--- src/rtl/branch_predictor_unit.sv ---
// Dynamic branch predictor: direct-mapped BTB with 2-bit counters for fetch lookup,
// plus decode-side resolve/redirect and table training.
module branch_predictor_unit #(
    parameter int          XLEN           = 32,
    parameter int          ENTRIES        = 16,
    parameter int          IDX_BITS       = $clog2(ENTRIES),
    parameter int          TAG_BITS       = XLEN - IDX_BITS - 2,
    parameter logic [1:0]  CNT_INIT_TAKEN = 2'b10
) (
    input  logic            clk,
    input  logic            reset,
    input  logic [XLEN-1:0] pcF,
    output logic            predTakenF,
    output logic [XLEN-1:0] predTargetF,
    input  logic            brValidD,
    input  logic            isJumpD,
    input  logic            stallD,
    input  logic [XLEN-1:0] pcD,
    input  logic            predTakenD,
    input  logic [XLEN-1:0] predTargetD,
    input  logic            actTakenD,
    input  logic [XLEN-1:0] actTargetD,
    output logic            FlushD,
    output logic            redirectValid,
    output logic [XLEN-1:0] redirectPC,
    output logic [31:0]     branchCount,
    output logic [31:0]     mispredCount
);

    logic [IDX_BITS-1:0] f_idx, d_idx;
    logic [TAG_BITS-1:0] f_tag, d_tag;
    logic                resolve_en;
    logic                mispredict;
    logic                unused_pc_bits;

    logic                ent_valid  [ENTRIES];
    logic [TAG_BITS-1:0] ent_tag    [ENTRIES];
    logic [XLEN-1:0]     ent_target [ENTRIES];
    logic [1:0]          ent_cnt    [ENTRIES];
    logic                ent_jump   [ENTRIES];

    logic [31:0] branch_count_reg;
    logic [31:0] mispred_count_reg;

    assign f_idx = pcF[IDX_BITS+1:2];
    assign f_tag = pcF[XLEN-1:IDX_BITS+2];
    assign d_idx = pcD[IDX_BITS+1:2];
    assign d_tag = pcD[XLEN-1:IDX_BITS+2];
    assign unused_pc_bits = ^{pcF[1:0], pcD[1:0]};

    assign resolve_en = brValidD & ~stallD & ~reset;

    // Each entry owns its registers; only the entry addressed by pcD trains.
    generate
        for (genvar gi = 0; gi < ENTRIES; gi++) begin : g_entry
            logic                valid_reg;
            logic [TAG_BITS-1:0] tag_reg;
            logic [XLEN-1:0]     target_reg;
            logic [1:0]          cnt_reg;
            logic                jump_reg;
            logic                sel;
            logic                hit;

            assign sel = resolve_en && (d_idx == IDX_BITS'(gi));
            assign hit = valid_reg && (tag_reg == d_tag);

            always_ff @(posedge clk) begin
                if (reset) begin
                    valid_reg  <= 1'b0;
                    tag_reg    <= '0;
                    target_reg <= '0;
                    cnt_reg    <= 2'b01;
                    jump_reg   <= 1'b0;
                end else if (sel) begin
                    if (hit) begin
                        if (actTakenD) begin
                            if (cnt_reg != 2'b11) cnt_reg <= cnt_reg + 2'b01;
                            target_reg <= actTargetD;
                        end else if (cnt_reg != 2'b00) begin
                            cnt_reg <= cnt_reg - 2'b01;
                        end
                        jump_reg <= isJumpD;
                    end else if (actTakenD) begin
                        valid_reg  <= 1'b1;
                        tag_reg    <= d_tag;
                        target_reg <= actTargetD;
                        jump_reg   <= isJumpD;
                        cnt_reg    <= isJumpD ? 2'b11 : CNT_INIT_TAKEN;
                    end
                end
            end

            assign ent_valid[gi]  = valid_reg;
            assign ent_tag[gi]    = tag_reg;
            assign ent_target[gi] = target_reg;
            assign ent_cnt[gi]    = cnt_reg;
            assign ent_jump[gi]   = jump_reg;
        end
    endgenerate

    // Lookup sees pre-update contents; there is deliberately no bypass from decode.
    always_comb begin
        predTakenF  = 1'b0;
        predTargetF = '0;
        if (!reset && ent_valid[f_idx] && (ent_tag[f_idx] == f_tag)
                && (ent_jump[f_idx] || ent_cnt[f_idx][1])) begin
            predTakenF  = 1'b1;
            predTargetF = ent_target[f_idx];
        end
    end

    always_comb begin
        mispredict    = 1'b0;
        FlushD        = 1'b0;
        redirectValid = 1'b0;
        redirectPC    = '0;
        if (resolve_en) begin
            if (predTakenD && !actTakenD) begin
                mispredict = 1'b1;
                redirectPC = pcD + XLEN'(4);
            end else if (actTakenD && (!predTakenD || (predTargetD != actTargetD))) begin
                mispredict = 1'b1;
                redirectPC = actTargetD;
            end
            FlushD        = mispredict;
            redirectValid = mispredict;
        end
    end

    always_ff @(posedge clk) begin
        if (reset) begin
            branch_count_reg  <= '0;
            mispred_count_reg <= '0;
        end else if (resolve_en) begin
            branch_count_reg  <= branch_count_reg + 32'd1;
            mispred_count_reg <= mispred_count_reg + {31'b0, mispredict};
        end
    end

    assign branchCount  = branch_count_reg;
    assign mispredCount = mispred_count_reg;

endmodule

--- config.mk ---
export PLATFORM = ihp-sg13g2
export DESIGN_NAME = branch_predictor_unit
export DESIGN_NICKNAME = d
export VERILOG_FILES = /design/src/rtl/branch_predictor_unit.sv
export SDC_FILE = /design/constraint.sdc
export NUM_CORES = 2
export LEC_CHECK = 0
export BUFFER_PORTS_ARGS = -buffer_cell sg13g2_buf_1
export CAP_MARGIN = 0
export CORE_AREA = 35 35 602 605
export DETAILED_ROUTE_END_ITERATION = 8
export DIE_AREA = 0 0 637 640
export SLEW_MARGIN = 10
export SYNTH_ARGS = -nofsm -noshare
export SYNTH_HDL_FRONTEND = slang
export SYNTH_SLANG_ARGS = --single-unit
--- constraint.sdc ---
create_clock -name clk -period 5.3 [get_ports clk]
set_input_delay 1.06 -clock clk [delete_from_list [all_inputs] [get_ports clk]]
set_output_delay 1.06 -clock clk [all_outputs]
set_load 0.01 [all_outputs]
--- ihp-sg13g2_excerpts/config.mk ---
# Excerpt of ihp-sg13g2/config.mk
# A value set with ?= is a default, which the design's own settings replace.
export DONT_USE_CELLS += \
sg13g2_lgcp_1 \
sg13g2_sighold \
sg13g2_slgcp_1 \
sg13g2_dfrbp_2
export MIN_ROUTING_LAYER    ?= Metal2
export MAX_ROUTING_LAYER    ?= Metal5
--- ihp-sg13g2_excerpts/tech.lef ---
# Excerpt of ihp-sg13g2/lef/sg13g2_tech.lef
LAYER Metal1
  TYPE ROUTING ;
  DIRECTION HORIZONTAL ;
  PITCH 0.42 ;
  WIDTH 0.16 ;
END Metal1
LAYER Metal2
  TYPE ROUTING ;
  DIRECTION VERTICAL ;
  PITCH 0.48 ;
  WIDTH 0.20 ;
END Metal2
LAYER Metal3
  TYPE ROUTING ;
  DIRECTION HORIZONTAL ;
  PITCH 0.42 ;
  WIDTH 0.20 ;
END Metal3
LAYER Metal4
  TYPE ROUTING ;
  DIRECTION VERTICAL ;
  PITCH 0.48 ;
  WIDTH 0.20 ;
END Metal4
LAYER Metal5
  TYPE ROUTING ;
  DIRECTION HORIZONTAL ;
  PITCH 0.42 ;
  WIDTH 0.20 ;
END Metal5
# Excerpt of ihp-sg13g2/lef/sg13g2_stdcell.lef
SITE CoreSite
  CLASS CORE ;
  SIZE 0.48 BY 3.78 ;
END CoreSite
--- ihp-sg13g2_excerpts/setRC.tcl ---
# Excerpt of ihp-sg13g2/setRC.tcl
# Resistance in kohm and capacitance in pF, per um of wire. Final timing uses extracted values instead.
set_layer_rc -layer Metal2 -resistance 2.53519E-03 -capacitance 1.69121E-04
set_layer_rc -layer Metal3 -resistance 1.54329E-03 -capacitance 1.82832E-04
set_layer_rc -layer Metal4 -resistance 6.31424E-04 -capacitance 1.66454E-04
set_layer_rc -layer Metal5 -resistance 6.84051E-04 -capacitance 8.57431E-05
set_wire_rc -signal -resistance 2.07259E-03 -capacitance 1.73072E-04
set_wire_rc -clock -resistance 2.48603E-03 -capacitance 1.44812E-04
--- ihp-sg13g2_excerpts/cells.lib ---
/* An excerpt, not the whole library; the values are those that the flow read. Cells: for some kinds
   of gate, the type with the most instances after synthesis. It also covers part of the worst setup
   path after layout. Some of that path's arcs have their delay table, with only the index points
   near the path's slews and loads. Of an arc's conditions, only those that set its delay on the
   path are kept. The other tables are samples, cut to their first index points. Other cells,
   attributes and tables are omitted. */
/* ihp-sg13g2/lib/sg13g2_stdcell_typ_1p20V_25C.lib */
library (sg13g2_stdcell_typ_1p20V_25C) {
  delay_model : table_lookup;
  capacitive_load_unit (1,pf);
  leakage_power_unit : "1pW";
  time_unit : "1ns";
  voltage_unit : "1V";
  nom_temperature : 25;
  nom_voltage : 1.2;
  operating_conditions (sg13g2_stdcell_typ_1p20V_25C) {
    process : 1;
    temperature : 25;
    voltage : 1.2;
  }
  lu_table_template (TIMING_DELAY_7x7ds1) {
    variable_1 : input_net_transition;
    variable_2 : total_output_net_capacitance;
  }
  power_lut_template (passive_POWER_7x1ds1) {
    variable_1 : input_transition_time;
  }
  cell (sg13g2_a21oi_1) {
    area : 9.072;
    cell_leakage_power : 114.477;
    pin (Y) {
      direction : "output";
      function : "!((A1*A2)+B1)";
    }
    pin (A1) {
      direction : "input";
      capacitance : 0.00301392;
      rise_capacitance : 0.00298592;
      fall_capacitance : 0.00304192;
    }
    pin (A2) {
      direction : "input";
      capacitance : 0.00304949;
      rise_capacitance : 0.00309582;
      fall_capacitance : 0.00300316;
    }
    pin (B1) {
      direction : "input";
      capacitance : 0.00287829;
      rise_capacitance : 0.0029488;
      fall_capacitance : 0.00280779;
    }
  }
  cell (sg13g2_buf_1) {
    area : 7.2576;
    cell_leakage_power : 110.317;
    pin (X) {
      direction : "output";
      function : "A";
      timing () {
        related_pin : "A";
        timing_sense : positive_unate;
        timing_type : combinational;
        cell_fall (TIMING_DELAY_7x7ds1) {
          index_1 ("0.0966, 0.174");
          index_2 ("0.0234, 0.039");
          values ( \
            "0.142136, 0.177085", \
            "0.163464, 0.198522" \
          );
        }
      }
    }
    pin (A) {
      direction : "input";
      capacitance : 0.00226339;
      rise_capacitance : 0.00229273;
      fall_capacitance : 0.00223405;
    }
  }
  cell (sg13g2_dfrbpq_1) {
    area : 48.9888;
    cell_leakage_power : 510.516;
    pin (Q) {
      direction : "output";
      function : "IQ";
    }
    pin (CLK) {
      direction : "input";
      capacitance : 0.00276968;
      rise_capacitance : 0.00296935;
      fall_capacitance : 0.00253673;
      internal_power () {
        rise_power (passive_POWER_7x1ds1) {
          index_1 ("0.0186, 0.0966");
          values ( \
            "0.0110468, 0.0106605" \
          );
        }
      }
    }
    pin (D) {
      direction : "input";
      capacitance : 0.00141962;
      rise_capacitance : 0.00140953;
      fall_capacitance : 0.00142972;
    }
    pin (RESET_B) {
      direction : "input";
      capacitance : 0.00508666;
      rise_capacitance : 0.00509659;
      fall_capacitance : 0.00507838;
    }
    ff (IQ,IQN) {
      clear : "RESET_B'";
      clocked_on : "CLK";
      next_state : "D";
    }
  }
  cell (sg13g2_mux4_1) {
    area : 38.1024;
    pin (X) {
      direction : "output";
      function : "(A0*(!S0*!S1))+(A1*(S0*!S1))+(A2*(!S0*S1))+(A3*(S0*S1))";
      timing () {
        related_pin : "S1";
        timing_sense : negative_unate;
        timing_type : combinational;
        when : "(A1 * !A3 * S0)";
        cell_fall (TIMING_DELAY_7x7ds1) {
          index_1 ("0.174, 0.3294, 0.6408");
          index_2 ("0.001, 0.0234, 0.039");
          values ( \
            "0.163688, 0.241839, 0.280922", \
            "0.193455, 0.271671, 0.310707", \
            "0.236047, 0.31412, 0.353356" \
          );
        }
      }
    }
    pin (A0) {
      direction : "input";
      capacitance : 0.0027824;
      rise_capacitance : 0.00282588;
      fall_capacitance : 0.00273892;
    }
    pin (A1) {
      direction : "input";
      capacitance : 0.00275974;
      rise_capacitance : 0.00280055;
      fall_capacitance : 0.00271894;
    }
    pin (A2) {
      direction : "input";
      capacitance : 0.00278105;
      rise_capacitance : 0.0028228;
      fall_capacitance : 0.0027393;
    }
    pin (A3) {
      direction : "input";
      capacitance : 0.00284281;
      rise_capacitance : 0.00288339;
      fall_capacitance : 0.00280222;
    }
    pin (S0) {
      direction : "input";
      capacitance : 0.00824878;
      rise_capacitance : 0.00983066;
      fall_capacitance : 0.0066669;
    }
    pin (S1) {
      direction : "input";
      capacitance : 0.00501805;
      rise_capacitance : 0.0050733;
      fall_capacitance : 0.0049628;
    }
  }
  cell (sg13g2_nand2_1) {
    area : 7.2576;
    cell_leakage_power : 81.2456;
    pin (Y) {
      direction : "output";
      function : "!(A*B)";
    }
    pin (A) {
      direction : "input";
      capacitance : 0.00288593;
      rise_capacitance : 0.00292764;
      fall_capacitance : 0.00284422;
    }
    pin (B) {
      direction : "input";
      capacitance : 0.00297812;
      rise_capacitance : 0.00309603;
      fall_capacitance : 0.0028602;
    }
  }
  cell (sg13g2_nor4_1) {
    area : 10.8864;
    pin (Y) {
      direction : "output";
      function : "!(A+B+C+D)";
      timing () {
        related_pin : "B";
        timing_sense : negative_unate;
        timing_type : combinational;
        cell_rise (TIMING_DELAY_7x7ds1) {
          index_1 ("0.0966, 0.174");
          index_2 ("0.001, 0.0234, 0.039");
          values ( \
            "0.136035, 0.404107, 0.587948", \
            "0.152795, 0.425111, 0.609337" \
          );
        }
      }
    }
    pin (A) {
      direction : "input";
      capacitance : 0.00298675;
      rise_capacitance : 0.0029524;
      fall_capacitance : 0.00302109;
    }
    pin (B) {
      direction : "input";
      capacitance : 0.003003;
      rise_capacitance : 0.00299387;
      fall_capacitance : 0.00301212;
    }
    pin (C) {
      direction : "input";
      capacitance : 0.00297233;
      rise_capacitance : 0.00298617;
      fall_capacitance : 0.00295848;
    }
    pin (D) {
      direction : "input";
      capacitance : 0.00283259;
      rise_capacitance : 0.00292446;
      fall_capacitance : 0.00274073;
    }
  }
  cell (sg13g2_xnor2_1) {
    area : 14.5152;
    cell_leakage_power : 194.767;
    pin (Y) {
      direction : "output";
      function : "!(A^B)";
    }
    pin (A) {
      direction : "input";
      capacitance : 0.00562179;
      rise_capacitance : 0.00565498;
      fall_capacitance : 0.0055886;
    }
    pin (B) {
      direction : "input";
      capacitance : 0.00508831;
      rise_capacitance : 0.00510961;
      fall_capacitance : 0.00506701;
    }
  }
  cell (sg13g2_xor2_1) {
    area : 14.5152;
    pin (X) {
      direction : "output";
      function : "(A^B)";
      timing () {
        related_pin : "B";
        timing_sense : positive_unate;
        timing_type : combinational;
        when : "!A";
        cell_fall (TIMING_DELAY_7x7ds1) {
          index_1 ("0.0186, 0.0966, 0.174");
          index_2 ("0.001, 0.0234, 0.039");
          values ( \
            "0.0809645, 0.141876, 0.177067", \
            "0.112178, 0.174534, 0.210026", \
            "0.133433, 0.197358, 0.233275" \
          );
        }
      }
    }
    pin (A) {
      direction : "input";
      capacitance : 0.00574527;
      rise_capacitance : 0.00581365;
      fall_capacitance : 0.00567688;
    }
    pin (B) {
      direction : "input";
      capacitance : 0.00513561;
      rise_capacitance : 0.00521677;
      fall_capacitance : 0.00505445;
    }
  }
}
Word level (Yosys, flattened, before mapping)

Index checks and enable logic that the tools add are counted.

Flip-flop bits (word level): 1056
Logic and storage cells: 465
Output and inout port bits: 131
Bits of input ports: 135

Bitwise gates (word level): 21
Add/subtract/negate cells: 35
Eq/ne operators: 65
Reduce and logical (&&, ||, !) cells: 155
Multiplexer cells: 106
Order comparisons: 1

Operator list:

| cell                                                | count |
|---|---|
| equality test 26 bit                                | 17 |
| 2-to-1 mux 32 bit                                   | 6 |
| 2-to-1 mux 2 bit                                    | 67 |
| binary-select mux 32 bit (select 4 bit)             | 1 |
| binary-select mux 26 bit (select 4 bit)             | 1 |
| nonzero test 2 bit                                  | 48 |
| AND reduction 2 bit                                 | 32 |
| AND reduction 4 bit                                 | 16 |
| 2-to-1 mux 26 bit                                   | 2 |
| != test 3 x 2 -> 1 bit, second input constant       | 16 |
| AND reduction 3 bit                                 | 16 |
| logical AND 1 bit                                   | 37 |
| adder 2 x 1 -> 2 bit, second input constant         | 16 |
| adder 32 x 1 -> 32 bit                              | 1 |
| adder 32 x 1 -> 32 bit, second input constant       | 1 |
| adder 32 x 3 -> 32 bit, second input constant       | 1 |
| equality test 4 bit, second input constant          | 8 |
| != test 2 bit, second input constant                | 16 |
| != test 32 bit                                      | 1 |
| subtractor 2 x 1 -> 2 bit, second input constant    | 16 |
| 2-to-1 mux 1 bit                                    | 26 |
| inverter 1 bit                                      | 18 |
| equality test 4 x 3 -> 1 bit, second input constant | 4 |
| binary-select mux 1 bit (select 4 bit)              | 2 |
| 9 further kinds                                     | 14 |

Depth between registers and ports, before layout

Depth after elaboration: 8
Mapped depth: 14

Least setup slack after synthesis

OpenSTA, ideal clock, no wires.

Path type: input-to-output
From: in pcF[5]
To: out predTakenF
Stages: 11
Data arrival time: 2.507 ns
Data required time: 4.240 ns
Slack: 1.733 ns
Cell sequence: buf_8 > buf_8 > buf_8 > mux4_1 > mux4_1 > xor2_1 > nor4_2 > nand4_1 > buf_2 > buf_4 > nor4_1

Longest elaborated chain between the ends: 8
Elaborated cells between the ends (all ways): 19
Those cells by class: eq/ne: 1; mux: 13; bitwise: 1; reduce/logical: 4

RTL lines:

| element                                                                                                  | RTL line | text |
|---|---|---|
| start, declared                                                                                          | 12       | `input logic [XLEN-1:0] pcF,` |
| inverter 4 -> 5 bit (not written as such) (*)                                                            | 105, 106 |  |
| binary-select mux 26 bit (select 4 bit) / binary-select mux 1 bit (select 4 bit) (equally long branches) | 105      | `if (!reset && ent_valid[f_idx] && (ent_tag[f_idx] == f_tag)` |
| 2-to-1 mux 26 bit (not written as such) / 2-to-1 mux 1 bit (equally long branches) (2 in a row)          | 105      |  |
| equality test 26 bit / logical AND 1 bit (equally long branches)                                         | 105      |  |
| logical AND 1 bit                                                                                        | 105      |  |
| logical AND 1 bit (*)                                                                                    | 106      | `&& (ent_jump[f_idx] \|\| ent_cnt[f_idx][1])) begin` |
| 2-to-1 mux 1 bit (*)                                                                                     | 105      |  |
| end, declared                                                                                            | 13       | `output logic predTakenF,` |

Mark *: on every way between the ends. The rest lies on a longest branch, timed or not. The select of a mux whose other input is x is not followed.

Final worst setup path

From: in pcF[4]
To: out predTargetF[10]

Longest elaborated chain between the ends: 8
Elaborated cells between the ends (all ways): 22
Those cells by class: eq/ne: 1; mux: 16; bitwise: 1; reduce/logical: 4

RTL lines:

| element                                                                                                  | RTL line      | text |
|---|---|---|
| inverter 4 -> 5 bit (not written as such) (*)                                                            | 105, 106, 108 |  |
| binary-select mux 26 bit (select 4 bit) / binary-select mux 1 bit (select 4 bit) (equally long branches) | 105           |  |
| 2-to-1 mux 26 bit (not written as such) / 2-to-1 mux 1 bit (equally long branches) (2 in a row)          | 105           |  |
| equality test 26 bit / logical AND 1 bit (equally long branches)                                         | 105           |  |
| logical AND 1 bit                                                                                        | 105           |  |
| logical AND 1 bit                                                                                        | 106           |  |
| 2-to-1 mux 32 bit (*)                                                                                    | 105           |  |
| end, declared                                                                                            | 14            | `output logic [XLEN-1:0] predTargetF,` |

Marked as above.

Cells and area after synthesis, for the excerpt's cell types

Instances and area:

| library cell                  | count | total area (µm²) |
|---|---|---|
| nand2_1                       | 1763  | 12795.1 |
| dfrbpq_1                      | 1056  | 51732.2 |
| a21oi_1                       | 1018  | 9235.3 |
| buf_1                         | 366   | 2656.3 |
| xnor2_1                       | 339   | 4920.7 |
| mux4_1                        | 273   | 10402.0 |
| xor2_1                        | 194   | 2815.9 |
| nor4_1                        | 73    | 794.7 |
| types not in the excerpt (31) | 1468  | 16397.3 |
| total                         | 6550  | 111749.4 |

Cell delays on the worst setup path of the routed design

Loads are pin plus wire capacitance. Wire resistance can move a delay away from a plain table lookup.

Path type: input-to-output
Arrival at the input port: 1.0600 ns

Arc by arc:

| library cell | timing arc | edge in and out | wire delay to the input (ns) | slew at the input (ns) | fanout | output load (pF) | cell delay (ns) |
|---|---|---|---|---|---|---|---|
| buf_1        | A -> X     | rise -> rise    | 0.0001                       | 0.0002                 | 5      | 0.0609           | 0.2095 |
| buf_1        | A -> X     | rise -> rise    | 0.0048                       | 0.2514                 | 6      | 0.0437           | 0.2429 |
| buf_1        | A -> X     | rise -> rise    | 0.0007                       | 0.1835                 | 7      | 0.0562           | 0.2636 |
| mux4_1       | S1 -> X    | rise -> fall    | 0.0013                       | 0.2336                 | 1      | 0.0046           | 0.1878 |
| mux2_1       | A0 -> X    | fall -> fall    | 0.0000                       | 0.0444                 | 1      | 0.0241           | 0.1836 |
| mux2_1       | A0 -> X    | fall -> fall    | 0.0010                       | 0.0928                 | 1      | 0.0082           | 0.1514 |
| xor2_1       | B -> X     | fall -> fall    | 0.0001                       | 0.0493                 | 1      | 0.0096           | 0.1168 |
| nor4_2       | D -> Y     | fall -> rise    | 0.0001                       | 0.0828                 | 1      | 0.0035           | 0.0973 |
| nand4_1      | A -> Y     | rise -> fall    | 0.0000                       | 0.0973                 | 1      | 0.0409           | 0.4066 |
| buf_4        | A -> X     | fall -> fall    | 0.0027                       | 0.4638                 | 7      | 0.0593           | 0.2253 |
| buf_2        | A -> X     | fall -> fall    | 0.0037                       | 0.0740                 | 7      | 0.0746           | 0.1771 |
| buf_1        | A -> X     | fall -> fall    | 0.0067                       | 0.1238                 | 8      | 0.0323           | 0.1693 |
| nor4_1       | B -> Y     | fall -> rise    | 0.0005                       | 0.1063                 | 1      | 0.0178           | 0.3401 |
| buf_1        | A -> X     | rise -> rise    | 0.0004                       | 0.3456                 | 1      | 0.0143           | 0.1764 |

Data arrival time: 4.0302 ns
Data required time: 4.2400 ns
Slack: 0.2098 ns

==> results.toml <==
[critical_path]
timing.critical_path.arrival_ns = 4.03
timing.critical_path.fanout_max = 8
worst_path_dominant_cell_family = "buffers and inverters"
path_cells = "buf_1 -> buf_1 -> buf_1 -> mux4_1 -> mux2_1 -> mux2_1 -> xor2_1 -> nor4_2 -> nand4_1 -> buf_4 -> buf_2 -> buf_1 -> nor4_1 -> buf_1"
worstRegToRegCells = 9
worstReg2RegStart = "g_entry[0].tag_reg[0]"
worst_r2r_endpoint = "g_entry[0].tag_reg[22]"
worstPathRequired_ns = 4.24
critical_path.startpoint_type = "input port"
reg2reg_slack_ns = 2.83
start_to_end_type_of_the_worst_setup_path = "input port to primary output"
crit_slowest_cell = "sg13g2_nand4_1"
critical_path_buf_inv_count = 7
setup.worst_path.end_class = "primary output"
cp_common_cell = "sg13g2_buf_1"
critical_path.max_stage_delay_ns = 0.41

[power]
power_switching_share = 0.169
seq_power_share = 0.551
intPower_mw = 16.3
net-switching-power_mw = 3.32
power_density_nw_per_um2 = 153
power_frac_comb = 0.055
power_leakage_nw = 12700
pwr-share-clk = 0.394
ir_drop_uv = 8400

[clocking]
clock_sinks = 1056
clock_path_buffers = 4
htree_num_levels = 5
clk_latency_ns = 0.43
clock_tree.root_cell = "sg13g2_buf_16"
clk_transition_reported_paths_ns = 0.02
cts_tree = "built"
postCtsSetupRepairBufs = 0
numCtsBuffers = 181
post_cts_hold_buffer_count = 0

[synthesis]
most_used_dff_post_synth = "sg13g2_dfrbpq_1"
synth_seq_cells = 1056
seq_area_frac_synth = 0.463
synthCells = 6550
syn-cell-area_sq_um = 112000
synth_largest_type_area_fraction = 0.463
largest_cells_by_area_after_synthesis = "sg13g2_dfrbpq_1 (46%), sg13g2_nand2_1 (11%), sg13g2_mux4_1 (9.3%)"
synth.cells.most_frequent = "sg13g2_nand2_1 (1,763), sg13g2_dfrbpq_1 (1,056), sg13g2_a21oi_1 (1,018)"
post-synth-top-count-cell = "sg13g2_nand2_1"
synth_largest_area_cell = "sg13g2_dfrbpq_1"
yosys_warnings = 1
syn_area_per_cell_sq_um = 17.1
ys_types = 39

[floorplan]
start_util = 0.348
number_of_placement_rows = 150
io_pins = 266
die_w_um = 637
floorplan.die_area_sq_um = 408000
tapcell.inserted = 0
die_y_um = 640
placeableCoreArea_sq_um = 321000

[route]
postRouteWirelength_um = 322000
route.detailed.wl_per_inst_um = 39.3
metal4RoutedLength_um = 19100
dr.pass1.iters = 5
number_of_drc_markers_in_iteration_0 = 3590
route.antenna.remaining_nets = 0
post-route-drc-count = 0
detail_route.vias_per_cell = 6.49
metal3_wirelength_um = 149000
detailroute.via_count = 53100
wirelength_metal2_um = 152000

[global_route]
global_route.overflow_total = 0
grt_pass1_wl_um = 450000
gr-usage-all-layers = 0.0982
grt_antenna_before_repair = 13
first_global_vias = 51500
grt_start_max_net_pins = 17

[finish]
synthToLayoutAreaGrowth_pct = 14.7
fin_nets = 8321
largest_register_ffs = 512
drive_gt1_frac = 0.0330
stdcell_area_sq_um = 128000

[min_path]
worst_hold_startpoint = "g_entry[12].target_reg[8]"
min_delay_worst_endpoint = "g_entry[12].target_reg[8]"
hold_depth = 2
hp-class = "flip-flop to flip-flop"

[sta]
max_clock_freq_ghz = 0.196
timing.clock.skew_ns = 0.0190
grt_setup_unrepaired = "no"
timing.final.hold_violations = 0
fanout_violations = 1
fin_ws_ns = 0.210
drv_slew = 0
report.final.setup_viol = 0
max_slew_margin = 0.648
total_negative_setup_slack_ns = 0
fin_crit_ns = 5.09
transition_time_of_the_tightest_slew_check_pin_ns = 0.883
finalCritPeriodShare = 0.960

[run_status]
run_status = "finished, violations left"
violations = "max-fanout violations"

[placement]
io_buffer_count = 263
dpl.hpwl_um = 258000
preCtsSetupSlack_ns = 0.0632
placed_cell_area_sq_um = 120000
gpl.final_weighted_congestion = 0.565

[run]
max_cap_violations = 0
==> worst register-to-register path: stages, from the launching register on <==
cell and delay [ns]:
sg13g2_dfrbpq_1 0.22, sg13g2_xnor2_1 0.22, sg13g2_nand4_1 0.20, sg13g2_nor4_1 0.17
sg13g2_nand4_1 0.58, sg13g2_and2_1 0.35, sg13g2_buf_1 0.23, sg13g2_buf_1 0.19
sg13g2_nand2b_1 0.12, sg13g2_a21oi_1 0.08
==> through the flow <==
step	utilization	total power [mW]	std cells	hold WS [ns]
5_1_grt	0.399	20.0	8190	0.306
3_5_place_dp	0.373	12.0	8003	0.290
4_1_cts	0.399	19.6	8188	0.296
6_report	0.399	19.6	8191	0.292
2_1_floorplan	-	11.7	7605	0.277
3_3_place_gp	0.373	11.9	8003	0.284
==> power by group through the flow <==
stage                     Combinational (mW)  Clock [mW]  Sequential, mW
final                                   1.07        7.74            10.8
after global routing                    1.14        8.03            10.8
after detailed placement                1.04           0            10.9
after global placement                  1.04           0            10.9
after CTS                               1.04        7.72            10.8
after floorplan                        0.779           0            10.9
==> layer usage <==
metal,GRT usage,part of all wire,vias to the layer above
Metal1,-,-,25400
Metal2,0.226,0.47,25500
Metal3,0.165,0.46,2156
Metal4,0.00503,0.059,82
Metal5,0.00236,0.0085,-
==> layout by cell type (no fill, tap or decap), types with 8 or more instances in the layout <==
cell / synthesis / routed
sg13g2_nand2_1: 1763 / 1763
sg13g2_buf_1: 366 / 1076
sg13g2_dfrbpq_1: 1056 / 1056
sg13g2_tiehi: 1 / 1056
sg13g2_a21oi_1: 1018 / 1018
sg13g2_xnor2_1: 339 / 339
sg13g2_mux4_1: 273 / 273
sg13g2_xor2_1: 194 / 194
sg13g2_buf_16: 8 / 185
sg13g2_o21ai_1: 178 / 178
sg13g2_nor2_1: 152 / 152
sg13g2_nand2b_1: 129 / 129
sg13g2_nand4_1: 118 / 118
sg13g2_inv_1: 77 / 77
sg13g2_nor4_1: 73 / 73
sg13g2_nand3_1: 73 / 73
sg13g2_mux2_1: 68 / 68
sg13g2_nor3_1: 53 / 53
sg13g2_buf_2: 180 / 45
sg13g2_and2_1: 41 / 41
sg13g2_or2_1: 39 / 39
sg13g2_a22oi_1: 34 / 34
sg13g2_or3_1: 28 / 28
sg13g2_a21o_1: 22 / 22
sg13g2_nor4_2: 16 / 16
sg13g2_and4_1: 13 / 13
sg13g2_nor2b_1: 12 / 12
sg13g2_and3_1: 12 / 12
sg13g2_a221oi_1: 11 / 11
sg13g2_buf_8: 91 / 8
==> how the worst max path moves through the flow <==
| stage | endpoint | from | cells past startpoint |
|---|---|---|---|
| 2_1_floorplan | predTakenF | pcF[5] | 11 |
| 3_3_place_gp | predTargetF[10] | pcF[5] | 14 |
| 3_5_place_dp | predTargetF[10] | pcF[5] | 14 |
| 4_1_cts | predTargetF[10] | pcF[5] | 14 |
| 5_1_grt | predTargetF[10] | pcF[4] | 14 |
| 6_report | predTargetF[10] | pcF[4] | 14 |
==> kinds of logic after synthesis <==
family          after synthesis  share of synthesized area
other cells                   1                  0.0000649
compound gates             1264                      0.104
flops                      1056                      0.463
xor+xnor                    533                     0.0692
mux                         341                      0.104
buf+inv                     816                     0.0767
simple gates               2539                      0.183
==> final cells by class <==
type	instances	area, sq um
tie cells	1056	7660
repair buffers	1135	8490
inverters	79	434
clock buffers	185	8390
flip-flops and latches	1056	51700
fillers	19600	193000
multi-input cells	4677	51400
diodes	3	16.3
==> timing repair <==
action / 4_1_cts / 5_1_grt
endpoints found under the hold margin: 0 / 0
gates resized for setup: 0 / 1
setup endpoints to repair: 0 / 2
(Power assumes the default switching activity.)
